==> config.mk <==
export PLATFORM = asap7
export DESIGN_NAME = matvec_seq
export DESIGN_NICKNAME = d
export VERILOG_FILES = /design/src/rtl/matvec_seq.sv
export SDC_FILE = /design/constraint.sdc
export NUM_CORES = 1
export LEC_CHECK = 0
export BUFFER_PORTS_ARGS = -buffer_cell BUFx3_ASAP7_75t_R
export CAP_MARGIN = 5
export CORE_ASPECT_RATIO = 2
export CORE_MARGIN = 0.75
export CORE_UTILIZATION = 40
export CORNER = TC
export CTS_BUF_LIST = BUFx4_ASAP7_75t_R
export DETAILED_ROUTE_END_ITERATION = 6
export PLACE_DENSITY = 0.63
export SETUP_SLACK_MARGIN = 40.0
export SYNTH_ARGS = -nofsm -noshare
export SYNTH_HDL_FRONTEND = slang
export SYNTH_SLANG_ARGS = --single-unit
==> constraint.sdc <==
# times in ps, capacitances in fF
create_clock -name clk -period 380 [get_ports clk]
set_input_delay 38 -clock clk [delete_from_list [all_inputs] [get_ports clk]]
set_output_delay 38 -clock clk [all_outputs]
set_load 3 [all_outputs]
==> src/rtl/matvec_seq.sv <==
// -----------------------------------------------------------------------------
// matvec_seq -- matrix-vector multiply sequencer.
//
// Loads a VSIZE-word vector x from the x stream, then for each of n_rows
// matrix rows loads the row from the a stream, issues row and x to an external
// fixed-latency dot-product unit, and returns the scalar result on the y
// stream. Only one dot product is ever in flight; completion is detected by
// counting DP_LAT cycles from the issue edge.
//
// Ports:
//   clk, rst              clock, synchronous active-high reset
//   start, n_rows         job request (n_rows sampled on start, 0 = empty job)
//   x_data/valid/ready    x word stream, word 0 first
//   a_data/valid/ready    matrix row words, row-major, word 0 first
//   dp_in1, dp_in2        row / x operands, lane i = word i
//   dp_en                 one-cycle issue strobe
//   dp_result             dot-product result, valid DP_LAT cycles after issue
//   y_data/valid/ready    result stream
//   busy, done            job status; done pulses once at job end
//
// Optional feature (macro MATVEC_SEQ_PERF_EN):
//   perf_cycles           cycles from start accept to done inclusive
//   perf_stall            cycles spent in OUT with y_ready low
// -----------------------------------------------------------------------------
module matvec_seq #(
    parameter int VSIZE  = 4,
    parameter int DP_LAT = 8,
    parameter int ROW_W  = 8
) (
    input  logic                  clk,
    input  logic                  rst,
    input  logic                  start,
    input  logic [ROW_W-1:0]      n_rows,
    input  logic [31:0]           x_data,
    input  logic                  x_valid,
    output logic                  x_ready,
    input  logic [31:0]           a_data,
    input  logic                  a_valid,
    output logic                  a_ready,
    output logic [VSIZE*32-1:0]   dp_in1,
    output logic [VSIZE*32-1:0]   dp_in2,
    output logic                  dp_en,
    input  logic [31:0]           dp_result,
    output logic [31:0]           y_data,
    output logic                  y_valid,
    input  logic                  y_ready,
    output logic                  busy,
    output logic                  done
`ifdef MATVEC_SEQ_PERF_EN
    ,
    output logic [31:0]           perf_cycles,
    output logic [31:0]           perf_stall
`endif
);

    localparam int WCNT_W = (VSIZE > 1) ? $clog2(VSIZE) : 1;
    localparam int LAT_W  = $clog2(DP_LAT) + 1;
    localparam logic [WCNT_W-1:0] WLAST    = WCNT_W'(VSIZE - 1);
    localparam logic [LAT_W-1:0]  LAT_INIT = LAT_W'(DP_LAT - 1);

    typedef enum logic [2:0] {
        IDLE     = 3'd0,
        LOAD_X   = 3'd1,
        LOAD_ROW = 3'd2,
        ISSUE    = 3'd3,
        WAIT     = 3'd4,
        OUT      = 3'd5,
        FIN      = 3'd6
    } state_t;

    state_t              state_q, state_d;
    logic [WCNT_W-1:0]   wcnt_q;
    logic [ROW_W-1:0]    rcnt_q;
    logic [ROW_W-1:0]    nrows_q;
    logic [LAT_W-1:0]    lat_q;
    logic [31:0]         xbuf [VSIZE];
    logic [31:0]         rbuf [VSIZE];
    logic [31:0]         y_data_q;
    logic                last_row;

    // One bit wider than rcnt so n_rows = 2^ROW_W-1 terminates without wrap.
    assign last_row = (({1'b0, rcnt_q} + (ROW_W+1)'(1)) == {1'b0, nrows_q});

    // Next-state and decoded outputs
    always_comb begin
        state_d = state_q;
        x_ready = 1'b0;
        a_ready = 1'b0;
        dp_en   = 1'b0;
        y_valid = 1'b0;
        busy    = (state_q != IDLE);
        done    = 1'b0;
        case (state_q)
            IDLE: begin
                if (start) state_d = (n_rows != '0) ? LOAD_X : FIN;
            end
            LOAD_X: begin
                x_ready = 1'b1;
                if (x_valid && wcnt_q == WLAST) state_d = LOAD_ROW;
            end
            LOAD_ROW: begin
                a_ready = 1'b1;
                if (a_valid && wcnt_q == WLAST) state_d = ISSUE;
            end
            ISSUE: begin
                dp_en   = 1'b1;
                state_d = WAIT;
            end
            WAIT: begin
                if (lat_q == '0) state_d = OUT;
            end
            OUT: begin
                y_valid = 1'b1;
                if (y_ready) state_d = last_row ? FIN : LOAD_ROW;
            end
            FIN: begin
                done    = 1'b1;
                state_d = IDLE;
            end
            default: state_d = IDLE;
        endcase
    end

    // Operand buses are wired straight from the buffers; the buffers are not
    // written between ISSUE and the next LOAD_ROW, so the operands hold.
    always_comb begin
        dp_in1 = '0;
        dp_in2 = '0;
        for (int i = 0; i < VSIZE; i++) begin
            dp_in1[i*32 +: 32] = rbuf[i];
            dp_in2[i*32 +: 32] = xbuf[i];
        end
    end

    assign y_data = y_data_q;

    // State, counters and buffers
    always_ff @(posedge clk) begin
        if (rst) begin
            state_q  <= IDLE;
            wcnt_q   <= '0;
            rcnt_q   <= '0;
            nrows_q  <= '0;
            lat_q    <= '0;
            y_data_q <= '0;
            for (int i = 0; i < VSIZE; i++) begin
                xbuf[i] <= '0;
                rbuf[i] <= '0;
            end
        end else begin
            state_q <= state_d;
            case (state_q)
                IDLE: begin
                    if (start) begin
                        nrows_q <= n_rows;
                        wcnt_q  <= '0;
                        rcnt_q  <= '0;
                    end
                end
                LOAD_X: begin
                    if (x_valid) begin
                        xbuf[wcnt_q] <= x_data;
                        wcnt_q       <= (wcnt_q == WLAST) ? '0 : wcnt_q + 1'b1;
                    end
                end
                LOAD_ROW: begin
                    if (a_valid) begin
                        rbuf[wcnt_q] <= a_data;
                        wcnt_q       <= (wcnt_q == WLAST) ? '0 : wcnt_q + 1'b1;
                    end
                end
                ISSUE: begin
                    lat_q <= LAT_INIT;
                end
                WAIT: begin
                    // Capture lands exactly DP_LAT edges after the issue edge.
                    if (lat_q == '0) y_data_q <= dp_result;
                    else             lat_q    <= lat_q - 1'b1;
                end
                OUT: begin
                    if (y_ready) rcnt_q <= rcnt_q + 1'b1;
                end
                default: ;
            endcase
        end
    end

`ifdef MATVEC_SEQ_PERF_EN
    function automatic logic [31:0] sat_inc(input logic [31:0] v);
        return (v == '1) ? v : v + 32'd1;
    endfunction

    logic [31:0] perf_cycles_q;
    logic [31:0] perf_stall_q;

    // The start cycle counts as cycle 1; every busy cycle up to and including
    // FIN adds one. Values hold in IDLE until the next accepted start.
    always_ff @(posedge clk) begin
        if (rst) begin
            perf_cycles_q <= '0;
            perf_stall_q  <= '0;
        end else if (state_q == IDLE && start) begin
            perf_cycles_q <= 32'd1;
            perf_stall_q  <= '0;
        end else begin
            if (state_q != IDLE)
                perf_cycles_q <= sat_inc(perf_cycles_q);
            if (state_q == OUT && !y_ready)
                perf_stall_q <= sat_inc(perf_stall_q);
        end
    end

    assign perf_cycles = perf_cycles_q;
    assign perf_stall  = perf_stall_q;
`endif

endmodule

==> qor.txt, run 1 <==
TNS Setup - 0 ps
Max Transition Viols Final - 0
main combinational cell family by area after synthesis - compound AO/OA/AOI/OAI gates
CTS Buf Count - 49
worst path arrival time - 416 ps
clock skew - 6.99 ps
Leak - 288 nW
Max Fclk - 3010 MHz
Nets - 2294
register area share after synthesis - 48.5%
Initial Utilization - 40.4%
final period utilization - 87.5%
Multi-input gate area - 73.6 um^2
critical path class - reg -> reg
final hold vios - 0
gate count after technology mapping - 1441
average wire per standard cell - 2.17 um
Die Area - 542 um^2
outcome - finished, final reports clean
grt ovf - 0
post-layout min period - 333 ps
area share of and/or/nand/nor cells after synthesis - 5.92%
fill count - 2342
maximum VDD drop - 3.48 mV
vias in the first global route - 15532
register area - 91.3 um^2
Clock transition at path regs - 19 ps
clk sinks - 313
share of cells above drive strength 1 - 53.2%
pin count of the biggest net entering global routing - 106
Final setup viols - 0
XOR/XNOR Fraction of Synth Area - 0.952%
post-synthesis compound-gate area fraction - 32.2%
first-pass GRT wire length - 8.17 mm
#FFs+latches synth - 313
clk buf depth - 3
drt drc - 0
adder-cell share of the synthesized area - 0%
Worst Max-Slew Pin Slew - 175 ps
routed via count - 15998
Relative slew margins - 45.2%
worst-path maximum fanout - 64
Max H-tree Level - 2
CTS root buf - BUFx4
Avg Synthesized Cell Area - 0.131 um^2
Initial DRT Pass Iterations - 4
HP Class - in -> reg
Yosys warning count - 1
Power, Total - 2.86 mW
top-level port count - 404
design area - 260 um^2
drt via density - 6.55
Post-Syn Nets - 1551
site row count - 113
CTS tree - built
die height - 32.2 um
GP Congestion - 0.563
antenna cell count - 0
Final ANT Viol Nets - 0
DP HPWL - 3.57 mm
flop-to-flop setup slack - 47 ps
CP Launch Type - flop
Placed Area - 224 um^2
worst skew pair latency - 100 ps
Buffers on Ports - 403
overall die width - 16.8 um
max-cap viol count - 0
Setup crit end kind - flop
CP required - 464 ps
Synth Cell Area - 188 um^2
Power per Cell Area - 11000 nW/um^2
post-synthesis cell type count - 33
RSZ-0062 raised after global routing - false
area grow syn2layout - 38.2%
First DRT Iteration DRCs - 270
Total GRT Usage - 11.7%
routed wire length - 5.30 mm
total core area - 466 um^2
metrics by stage:
stage	std cells	util [%]	hold slack, ps	worst slack, ps
floorplan	1441	-	48.4	82.4
global placement	1979	48.0	59.2	65.5
detailed placement	1979	48.0	60.9	61.3
CTS	2442	55.7	0.191	44.0
global route	2444	55.8	1.04	38.8
finish	2444	55.8	10.4	47.4
timing repair:
action | 4_1_cts | 5_1_grt
setup buffers | 1 | 1
endpoints found under the hold margin | 298 | 2
pin swaps | 0 | 0
endpoints found under the setup margin | 2 | 20
gates resized for setup | 0 | 4
hold buffers | 377 | 1
path summary, 6_finish.rpt:
path | from | end | cells past startpoint
setup / recovery | state_q[2] | rbuf[1][24] | 8
hold / removal | rst | xbuf[0][11] | 4
setup reg to reg | state_q[2] | rbuf[1][24] | 8
hold reg to reg | lat_q[3] | lat_q[3] | 2
logic make-up (layout without fill, tap and decap cells):
group,after synthesis,count (layout)
and+or+nand+nor,122,122
buffers and inverters,434,1211
xor gates and xnor gates,11,11
AOI/OAI and AO/OA,561,561
DFF,313,313
cell type report:
class                   instances  area share [%]
repair buffers                815            25.6
inverters                     311            5.26
clock buffers                  79            3.10
well taps                     226            2.53
flip-flops and latches        313            35.1
multi-input cells             694            28.3
clock inverters                 6           0.135
flip-flops by register name, summed over array words and instances (netlist names):
| register | cells |
|---|---|
| rcnt_q | 8 |
| y_data | 32 |
| lat_q | 4 |
| rbuf | 128 |
| xbuf | 128 |
| wcnt_q | 2 |
| nrows_q | 8 |
| state_q | 3 |
per-layer routing:
layer	vias up	track usage (%)	routed length [um]
M3	1094	25.5	2700
M6	0	0	1
M4	236	5.15	653
M2	8363	22.4	1710
M7	-	0	0
M1	6303	-	-
M5	2	3.63	242
worst max-delay path, cell delays in order, from the launching register on:
cell and delay (ps):
DFFHQNx1 57, BUFx3 31, INVx2 16, OR4x1 44, OR3x1 35, BUFx12 37
OAI21x1 20, OA21x2 26, BUFx2 18
placed cells by master, fill, tap and decap left out, types with 6 or more instances in the layout:
cell      count
NAND2x1      21
OA211x2      48
BUFx4        79
OR3x1        19
DFFHQNx1    313
OAI21x1     132
AO21x1       72
BUFx3       427
INVx1       308
INVx2         7
NOR2x1       14
BUFx6f        6
XNOR2x2       7
BUFx2       378
OA21x2      202
AND2x2        7
AO32x1       97
AND3x1       39
power breakdown:
part           switching (mW)  internal, mW
clock                   0.346         0.371
sequential             0.0627          1.17
combinational           0.464         0.450
synth_stat cells (all sizes together):
| library cell | n | area, um^2 |
|---|---|---|
| DFFHQN | 313 | 91.3 |
| INV | 311 | 13.6 |
| OA21 | 202 | 20.6 |
| OAI21 | 132 | 15.4 |
| BUF | 123 | 9.77 |
| AO32 | 97 | 11.3 |
| AO21 | 72 | 6.30 |
| OA211 | 48 | 5.60 |
| AND3 | 40 | 3.50 |
| NAND2 | 21 | 1.84 |
| OR3 | 19 | 1.66 |
| NOR2 | 15 | 1.37 |
| XNOR2 | 9 | 1.47 |
| AND2 | 7 | 0.612 |
| OR4 | 6 | 0.627 |
| AOI21 | 5 | 0.583 |
| OR2 | 5 | 0.437 |
| AND4 | 3 | 0.306 |
| OR5 | 3 | 0.365 |
| AOI211 | 2 | 0.350 |
| NOR3 | 2 | 0.321 |
| OAI22 | 2 | 0.292 |
| XOR2 | 2 | 0.321 |
| AND5 | 1 | 0.117 |
| OA31 | 1 | 0.219 |
No activity file was read; power rests on OpenSTA's default activity.
==> inputs of run 2 (changes only) <==
==> constraint.sdc (replaced) <==
# times in ps, capacitances in fF
create_clock -name clk -period 413 [get_ports clk]
set_input_delay 20.65 -clock clk [delete_from_list [all_inputs] [get_ports clk]]
set_output_delay 20.65 -clock clk [all_outputs]
set_load 3 [all_outputs]
==> run 2 against run 1 <==
Against the previous run: hold slack got worse by 0.45 ps; clock-buffer cell count shrank 7; utilization increased by 1.4 points; die area is the same; critical path type unchanged; worst setup slack gained 4.1 ps; non-clock buffer count is 103 higher; sequential power shrank 7%; via count increased by 3.9%; critical path depth decreased by 1; largest power group unchanged; clock skew rose by 0.53 ps.
==> qor.txt, run 2 (same netlist as run 1, synthesis figures left out) <==
Buffers on Ports - 403 (unchanged)
Leak - 294 nW (was 288 nW)
Placed Area - 223 um^2 (was 224 um^2)
Die Area - 542 um^2 (unchanged)
Initial Utilization - 40.4% (unchanged)
routed wire length - 5.49 mm (was 5.30 mm)
Final setup viols - 0 (unchanged)
DP HPWL - 3.52 mm (was 3.57 mm)
register area - 91.3 um^2 (about the same)
CP Launch Type - flop (unchanged)
total core area - 466 um^2 (unchanged)
Setup WS pre-CTS - 68.4 ps (was 61.3 ps)
GRT busiest layer - M3 (unchanged)
R2R Path End - xbuf[2][27] (was rbuf[1][24])
maximum VDD drop - 2.80 mV (was 3.48 mV)
first-pass GRT wire length - 8.25 mm (was 8.17 mm)
M4 WL - 713 um (was 653 um)
max-cap viol count - 0 (unchanged)
Total GRT Usage - 11.8% (was 11.7%)
worst skew pair latency - 100 ps (about the same)
average wire per standard cell - 2.16 um (was 2.17 um)
Multi-input gate area - 73.6 um^2 (about the same)
Reg2Reg Depth - 7 (was 8)
Final ANT Viol Nets - 0 (unchanged)
WL M3 - 2.84 mm (was 2.70 mm)
Power per Cell Area - 9800 nW/um^2 (was 11000 nW/um^2)
site row count - 113 (unchanged)
GP Congestion - 0.563 (about the same)
die height - 32.2 um (unchanged)
drt via density - 6.54 (was 6.55)
flop-to-flop setup slack - 52 ps (was 47 ps)
M2 usage - 22.5% (was 22.4%)
design area - 267 um^2 (was 260 um^2)
worst path arrival time - 454 ps (was 416 ps)
Relative slew margins - 13.0% (was 45.2%)
Initial DRT Pass Iterations - 4 (unchanged)
First DRT Iteration DRCs - 303 (was 270)
drt drc - 0 (unchanged)
Util after Layout - 57.2% (was 55.8%)
antenna cell count - 0 (unchanged)
share of cells above drive strength 1 - 55.1% (was 53.2%)
Max H-tree Level - 2 (unchanged)
CP required - 505 ps (was 464 ps)
most frequent cells in the layout - BUFx2 (490), BUFx3 (419), DFFHQNx1 (312) (was BUFx3 (427), BUFx2 (378), DFFHQNx1 (313))
CTS root buf - BUFx4 (unchanged)
Worst Max-Slew Pin Slew - 278 ps (was 175 ps)
pin count of the biggest net entering global routing - 106 (unchanged)
routed via count - 16624 (was 15998)
M3 usage - 26.2% (was 25.5%)
vias in the first global route - 15738 (was 15532)
top-level port count - 404 (unchanged)
worst-path maximum fanout - 95 (was 64)
clk sinks - 313 (unchanged)
Setup crit end kind - flop (unchanged)
Nets - 2397 (was 2294)
Final WS setup - 51.5 ps (was 47.4 ps)
Clock transition at path regs - 20 ps (was 19 ps)
WHS Endpoint - wcnt_q[1] (was xbuf[0][11])
CTS tree - built (unchanged)
hold_sp - x_valid (was rst)
final period utilization - 87.5% (about the same)
final hold vios - 0 (unchanged)
area grow syn2layout - 41.7% (was 38.2%)
Power, Total - 2.62 mW (was 2.86 mW)
clk buf depth - 3 (unchanged)
critical path class - reg -> reg (unchanged)
grt M4 use - 5.41% (was 5.15%)
CTS Buf Count - 49 (unchanged)
Worst Hold Path Cells - 6 (was 4)
Max Fclk - 2770 MHz (was 3010 MHz)
R2R Path Start - state_q[2] (unchanged)
TNS Setup - 0 ps (unchanged)
grt ovf - 0 (unchanged)
WL M2 - 1.74 mm (was 1.71 mm)
HP Class - in -> reg (unchanged)
outcome - finished, final reports clean (unchanged)
clock skew - 7.52 ps (was 6.99 ps)
Max Transition Viols Final - 0 (unchanged)
post-layout min period - 361 ps (was 333 ps)
RSZ-0062 raised after global routing - false (unchanged)
fill count - 2301 (was 2342)
overall die width - 16.8 um (unchanged)
commonest non-fill, non-tap cell in the layout - BUFx2 (was BUFx3)
## run 2: worst max path at each step
stage / start / to / depth (start not counted) / slack (ps)
final: state_q[2] / xbuf[2][27] / 7 / 52
after floorplan: rcnt_q[4] / state_q[2] / 7 / 115
after global routing: state_q[0] / rbuf[1][23] / 7 / 44
after CTS: state_q[2] / rbuf[2][29] / 7 / 49
after detailed placement: state_q[2] / rbuf[2][29] / 6 / 68
after global placement: state_q[2] / xbuf[3][24] / 7 / 77
## run 2: worst max-delay path, stage by stage, from the launching register on
cell and delay [ps]:
DFFHQNx2 84, NAND2x1 28, OR3x1 32, NOR2x1 18, BUFx6f 34, AO32x1 62, OA21x2 19, BUFx2 19
## run 2: per-layer routing
metal | up-vias | part of all wire (%)
M1 | 6505 | -
M3 | 1132 | 52
M7 | - | 0
M5 | 0 | 3.4
M6 | 0 | 0
M4 | 223 | 13
M2 | 8764 | 32
## run 2: through the flow
| step | hold slack (ps) | instances |
|---|---|---|
| final | 9.98 | 2543 |
| after global routing | 1.24 | 2543 |
| after CTS | -54.8 | 2466 |
| after detailed placement | 50.3 | 1972 |
| after global placement | 50.2 | 1972 |
| after floorplan | 31.1 | 1441 |
## run 2: report_power, final
group / total, mW / internal (mW) / switching, mW
registers: 1.14 / 1.08 / 0.0635
clock network: 0.629 / 0.313 / 0.316
logic: 0.847 / 0.421 / 0.425
## run 2: timing repair
action                                 CTS  global route
resized for setup                        0             1
setup endpoints to repair                0             9
hold buffers                           413            77
setup buffers                            0             0
endpoints found under the hold margin  300            46
## run 2: area by class of cell
| class | count | area share, % |
|---|---|---|
| Sequential cell | 313 | 34.2 |
| Clock buffer | 72 | 2.75 |
| Clock inverter | 9 | 0.197 |
| Timing Repair Buffer | 918 | 27.7 |
| Tap cell | 226 | 2.47 |
| Multi-Input combinational cell | 694 | 27.6 |
| Inverter | 311 | 5.12 |
==> inputs of run 3 (changes only) <==
--- a/config.mk
+++ b/config.mk
@@ -5,10 +5,10 @@
 export SDC_FILE = /design/constraint.sdc
 export NUM_CORES = 1
 export LEC_CHECK = 0
+export ABC_AREA = 1
 export BUFFER_PORTS_ARGS = -buffer_cell BUFx3_ASAP7_75t_R
 export CAP_MARGIN = 5
 export CORE_ASPECT_RATIO = 2
-export CORE_MARGIN = 0.75
 export CORE_UTILIZATION = 40
 export CORNER = TC
 export CTS_BUF_LIST = BUFx4_ASAP7_75t_R
==> run 3 against run 2 <==
Against the previous run: first-iteration DRC count fell by 45%; largest power group unchanged; combinational power fell by 23%; clock power barely moved.
==> qor.txt, run 3 <==
outcome - finished, final reports clean (unchanged)
drt drc - 0 (unchanged)
Worst Hold Path Cells - 5 (was 6)
Setup crit end kind - flop (unchanged)
clk sinks - 313 (unchanged)
Post-synth ARST share - 0% (unchanged)
Relative slew margins - 38.3% (was 13.0%)
grt ovf - 0 (unchanged)
Buffers on Ports - 403 (unchanged)
drt via density - 6.13 (was 6.54)
Non-Filler Instances - 2406 (was 2543)
DP HPWL - 3.22 mm (was 3.52 mm)
die height - 31.5 um (was 32.2 um)
gate count after technology mapping - 1265 (was 1441)
most frequent cells in the layout - BUFx2 (494), BUFx3 (415), INVx1 (353) (was BUFx2 (490), BUFx3 (419), DFFHQNx1 (312))
TNS Setup - 0 ps (unchanged)
Max H-tree Level - 2 (unchanged)
worst path arrival time - 450 ps (was 454 ps)
Sequential Power Share - 46.1% (was 43.6%)
area grow syn2layout - 46.7% (was 41.7%)
M4 WL - 666 um (was 713 um)
commonest non-fill, non-tap cell in the layout - BUFx2 (unchanged)
CTS tree - built (unchanged)
first-pass GRT wire length - 7.34 mm (was 8.25 mm)
share of cells above drive strength 1 - 49.7% (was 55.1%)
Max Fclk - 2810 MHz (was 2770 MHz)
Nets - 2268 (was 2397)
R2R Path Start - wcnt_q[0] (was state_q[2])
fill count - 1988 (was 2301)
CP required - 506 ps (was 505 ps)
ys flop type - DFFHQNx1 (unchanged)
Synth top area share - 52.5% (was 48.5%)
RSZ-0062 raised after global routing - true (was false)
crit path from - wcnt_q[0] (was state_q[2])
site row count - 108 (was 113)
Initial Utilization - 40.6% (was 40.4%)
Die Area - 527 um^2 (was 542 um^2)
CP Launch Type - flop (unchanged)
Worst Max-Slew Pin Slew - 198 ps (was 278 ps)
post-layout min period - 356 ps (was 361 ps)
Clk pwr share - 26.3% (was 24.0%)
total core area - 428 um^2 (was 466 um^2)
post-synthesis cell type count - 33 (unchanged)
GP Congestion - 0.569 (was 0.563)
#FFs+latches synth - 313 (unchanged)
Yosys warning count - 1 (unchanged)
maximum VDD drop - 3.09 mV (was 2.80 mV)
final hold vios - 0 (unchanged)
clock skew - 9.52 ps (was 7.52 ps)
Post-Syn Nets - 1375 (was 1551)
Synth area leader - DFFHQNx1 (unchanged)
WL M2 - 1.80 mm (was 1.74 mm)
average wire per standard cell - 2.06 um (was 2.16 um)
hold_sp - y_ready (was x_valid)
Final setup viols - 0 (unchanged)
highest routed layer - M5 (unchanged)
Max Transition Viols Final - 0 (unchanged)
clk buf depth - 3 (unchanged)
WL M3 - 2.33 mm (was 2.84 mm)
CTS root buf - BUFx4 (unchanged)
final period utilization - 86.2% (was 87.5%)
switching part of the total power - 29.8% (was 30.8%)
Clock transition at path regs - 20 ps (about the same)
CTS Buf Count - 48 (was 49)
First DRT Iteration DRCs - 167 (was 303)
overall die width - 16.7 um (was 16.8 um)
HP Class - in -> reg (unchanged)
vias in the first global route - 13952 (was 15738)
Initial DRT Pass Iterations - 4 (unchanged)
critical path class - reg -> reg (unchanged)
pin count of the biggest net entering global routing - 65 (was 106)
Leak - 259 nW (was 294 nW)
register area share after synthesis - 52.5% (was 48.5%)
max-cap viol count - 0 (unchanged)
placed insts - 1829 (was 1972)
Reg2Reg Depth - 6 (was 7)
Pint - 1.67 mW (was 1.81 mW)
sw power - 0.709 mW (was 0.805 mW)
antenna cell count - 0 (unchanged)
Avg Synthesized Cell Area - 0.138 um^2 (was 0.131 um^2)
top cells by count, synth - INVx1 (353), DFFHQNx1 (313), AO22x1 (162) (was DFFHQNx1 (313), INVx1 (310), OA21x2 (202))
Total GRT Usage - 10.6% (was 11.8%)
top-count cell post-synth - INVx1 (was DFFHQNx1)
setup bufs post-CTS - 0 (unchanged)
Combinational Power Share - 27.6% (was 32.4%)
worst-path maximum fanout - 32 (was 95)
Power per Cell Area - 9310 nW/um^2 (was 9800 nW/um^2)
Synth Cell Area - 174 um^2 (was 188 um^2)
worst skew pair latency - 100 ps (about the same)
routed via count - 14749 (was 16624)
routed wire length - 4.95 mm (was 5.49 mm)
top-level port count - 404 (unchanged)
Final ANT Viol Nets - 0 (unchanged)
largest cells by area after synthesis - DFFHQNx1 (52%), AO22x1 (12%), INVx1 (8.9%) (was DFFHQNx1 (48%), OA21x2 (11%), OAI21x1 (8.2%))
## run 3: cell count changes after synthesis, sizes merged, moves of 44 or more
cell / before / now
AO22: 0 / 162
AO32: 97 / 5
BUF: 123 / 72
INV: 311 / 355
OA21: 202 / 4
OAI21: 132 / 14
OAI22: 2 / 64
## run 3: power groups by stage
stage	clock network, mW	registers [mW]	logic, mW
finish	0.626	1.10	0.656
global route	0.663	1.10	0.687
CTS	0.636	1.09	0.613
detailed placement	0	1.13	0.537
global placement	0	1.13	0.536
floorplan	0	1.12	0.382
## run 3: final cells by class
type,count,area (um^2),area share (%)
Clock inverter,12,0.758,0.297
Multi-Input combinational cell,526,61.1,23.9
Sequential cell,313,91.3,35.8
Tap cell,216,6.30,2.47
Clock buffer,70,7.14,2.80
Timing Repair Buffer,914,73.0,28.6
Inverter,355,15.6,6.10
## run 3: worst max-delay path, cell delays in order, from the launching register on
cell and delay, ps:
DFFHQNx1 76, INVx1 33, NOR2x1 45, AND3x1 39, NOR2x1 76, AO22x1 58
BUFx2 20
## run 3: metal layers
metal / vias to the layer above / global-route usage [%]
M7: - / 0
M6: 0 / 0
M5: 0 / 2.71
M4: 165 / 5.89
M3: 970 / 21.4
M2: 7764 / 22.2
M1: 5850 / -
## run 3: stage by stage
stage               hold WS, ps  utilization [%]  instance area (um^2)  setup slack (ps)  total power [mW]
global placement           45.2             49.3                   211              78.5              1.66
global route               3.02             59.6                   255              36.4              2.45
floorplan                  27.7                -                   174               118              1.51
CTS                       -53.8             57.7                   247              48.2              2.34
detailed placement         45.5             49.3                   211              71.8              1.67
finish                     8.80             59.6                   255              56.9              2.38
## run 3: what timing repair did
action                                  in CTS  in global routing
hold endpoints to repair                   311                 56
endpoints found under the setup margin       0                 14
hold buffers                               385                109
gates resized for setup                      0                  2
## run 3: cell families (layout without fill, tap and decap cells)
kind of cell	count (synthesis)	after routing	synth area share, %
flip-flops	313	313	52.5
XOR/XNOR	7	7	0.645
AO/OA/AOI/OAI	338	338	24.5
buffers and inverters	427	1351	12.6
AND/OR/NAND/NOR	180	181	9.88
## run 3: final timing paths
check	end	slack, ps
max	rbuf[2][1]	57
min	rcnt_q[0]	9
max reg2reg	rbuf[2][1]	57
min reg2reg	rbuf[0][29]	51
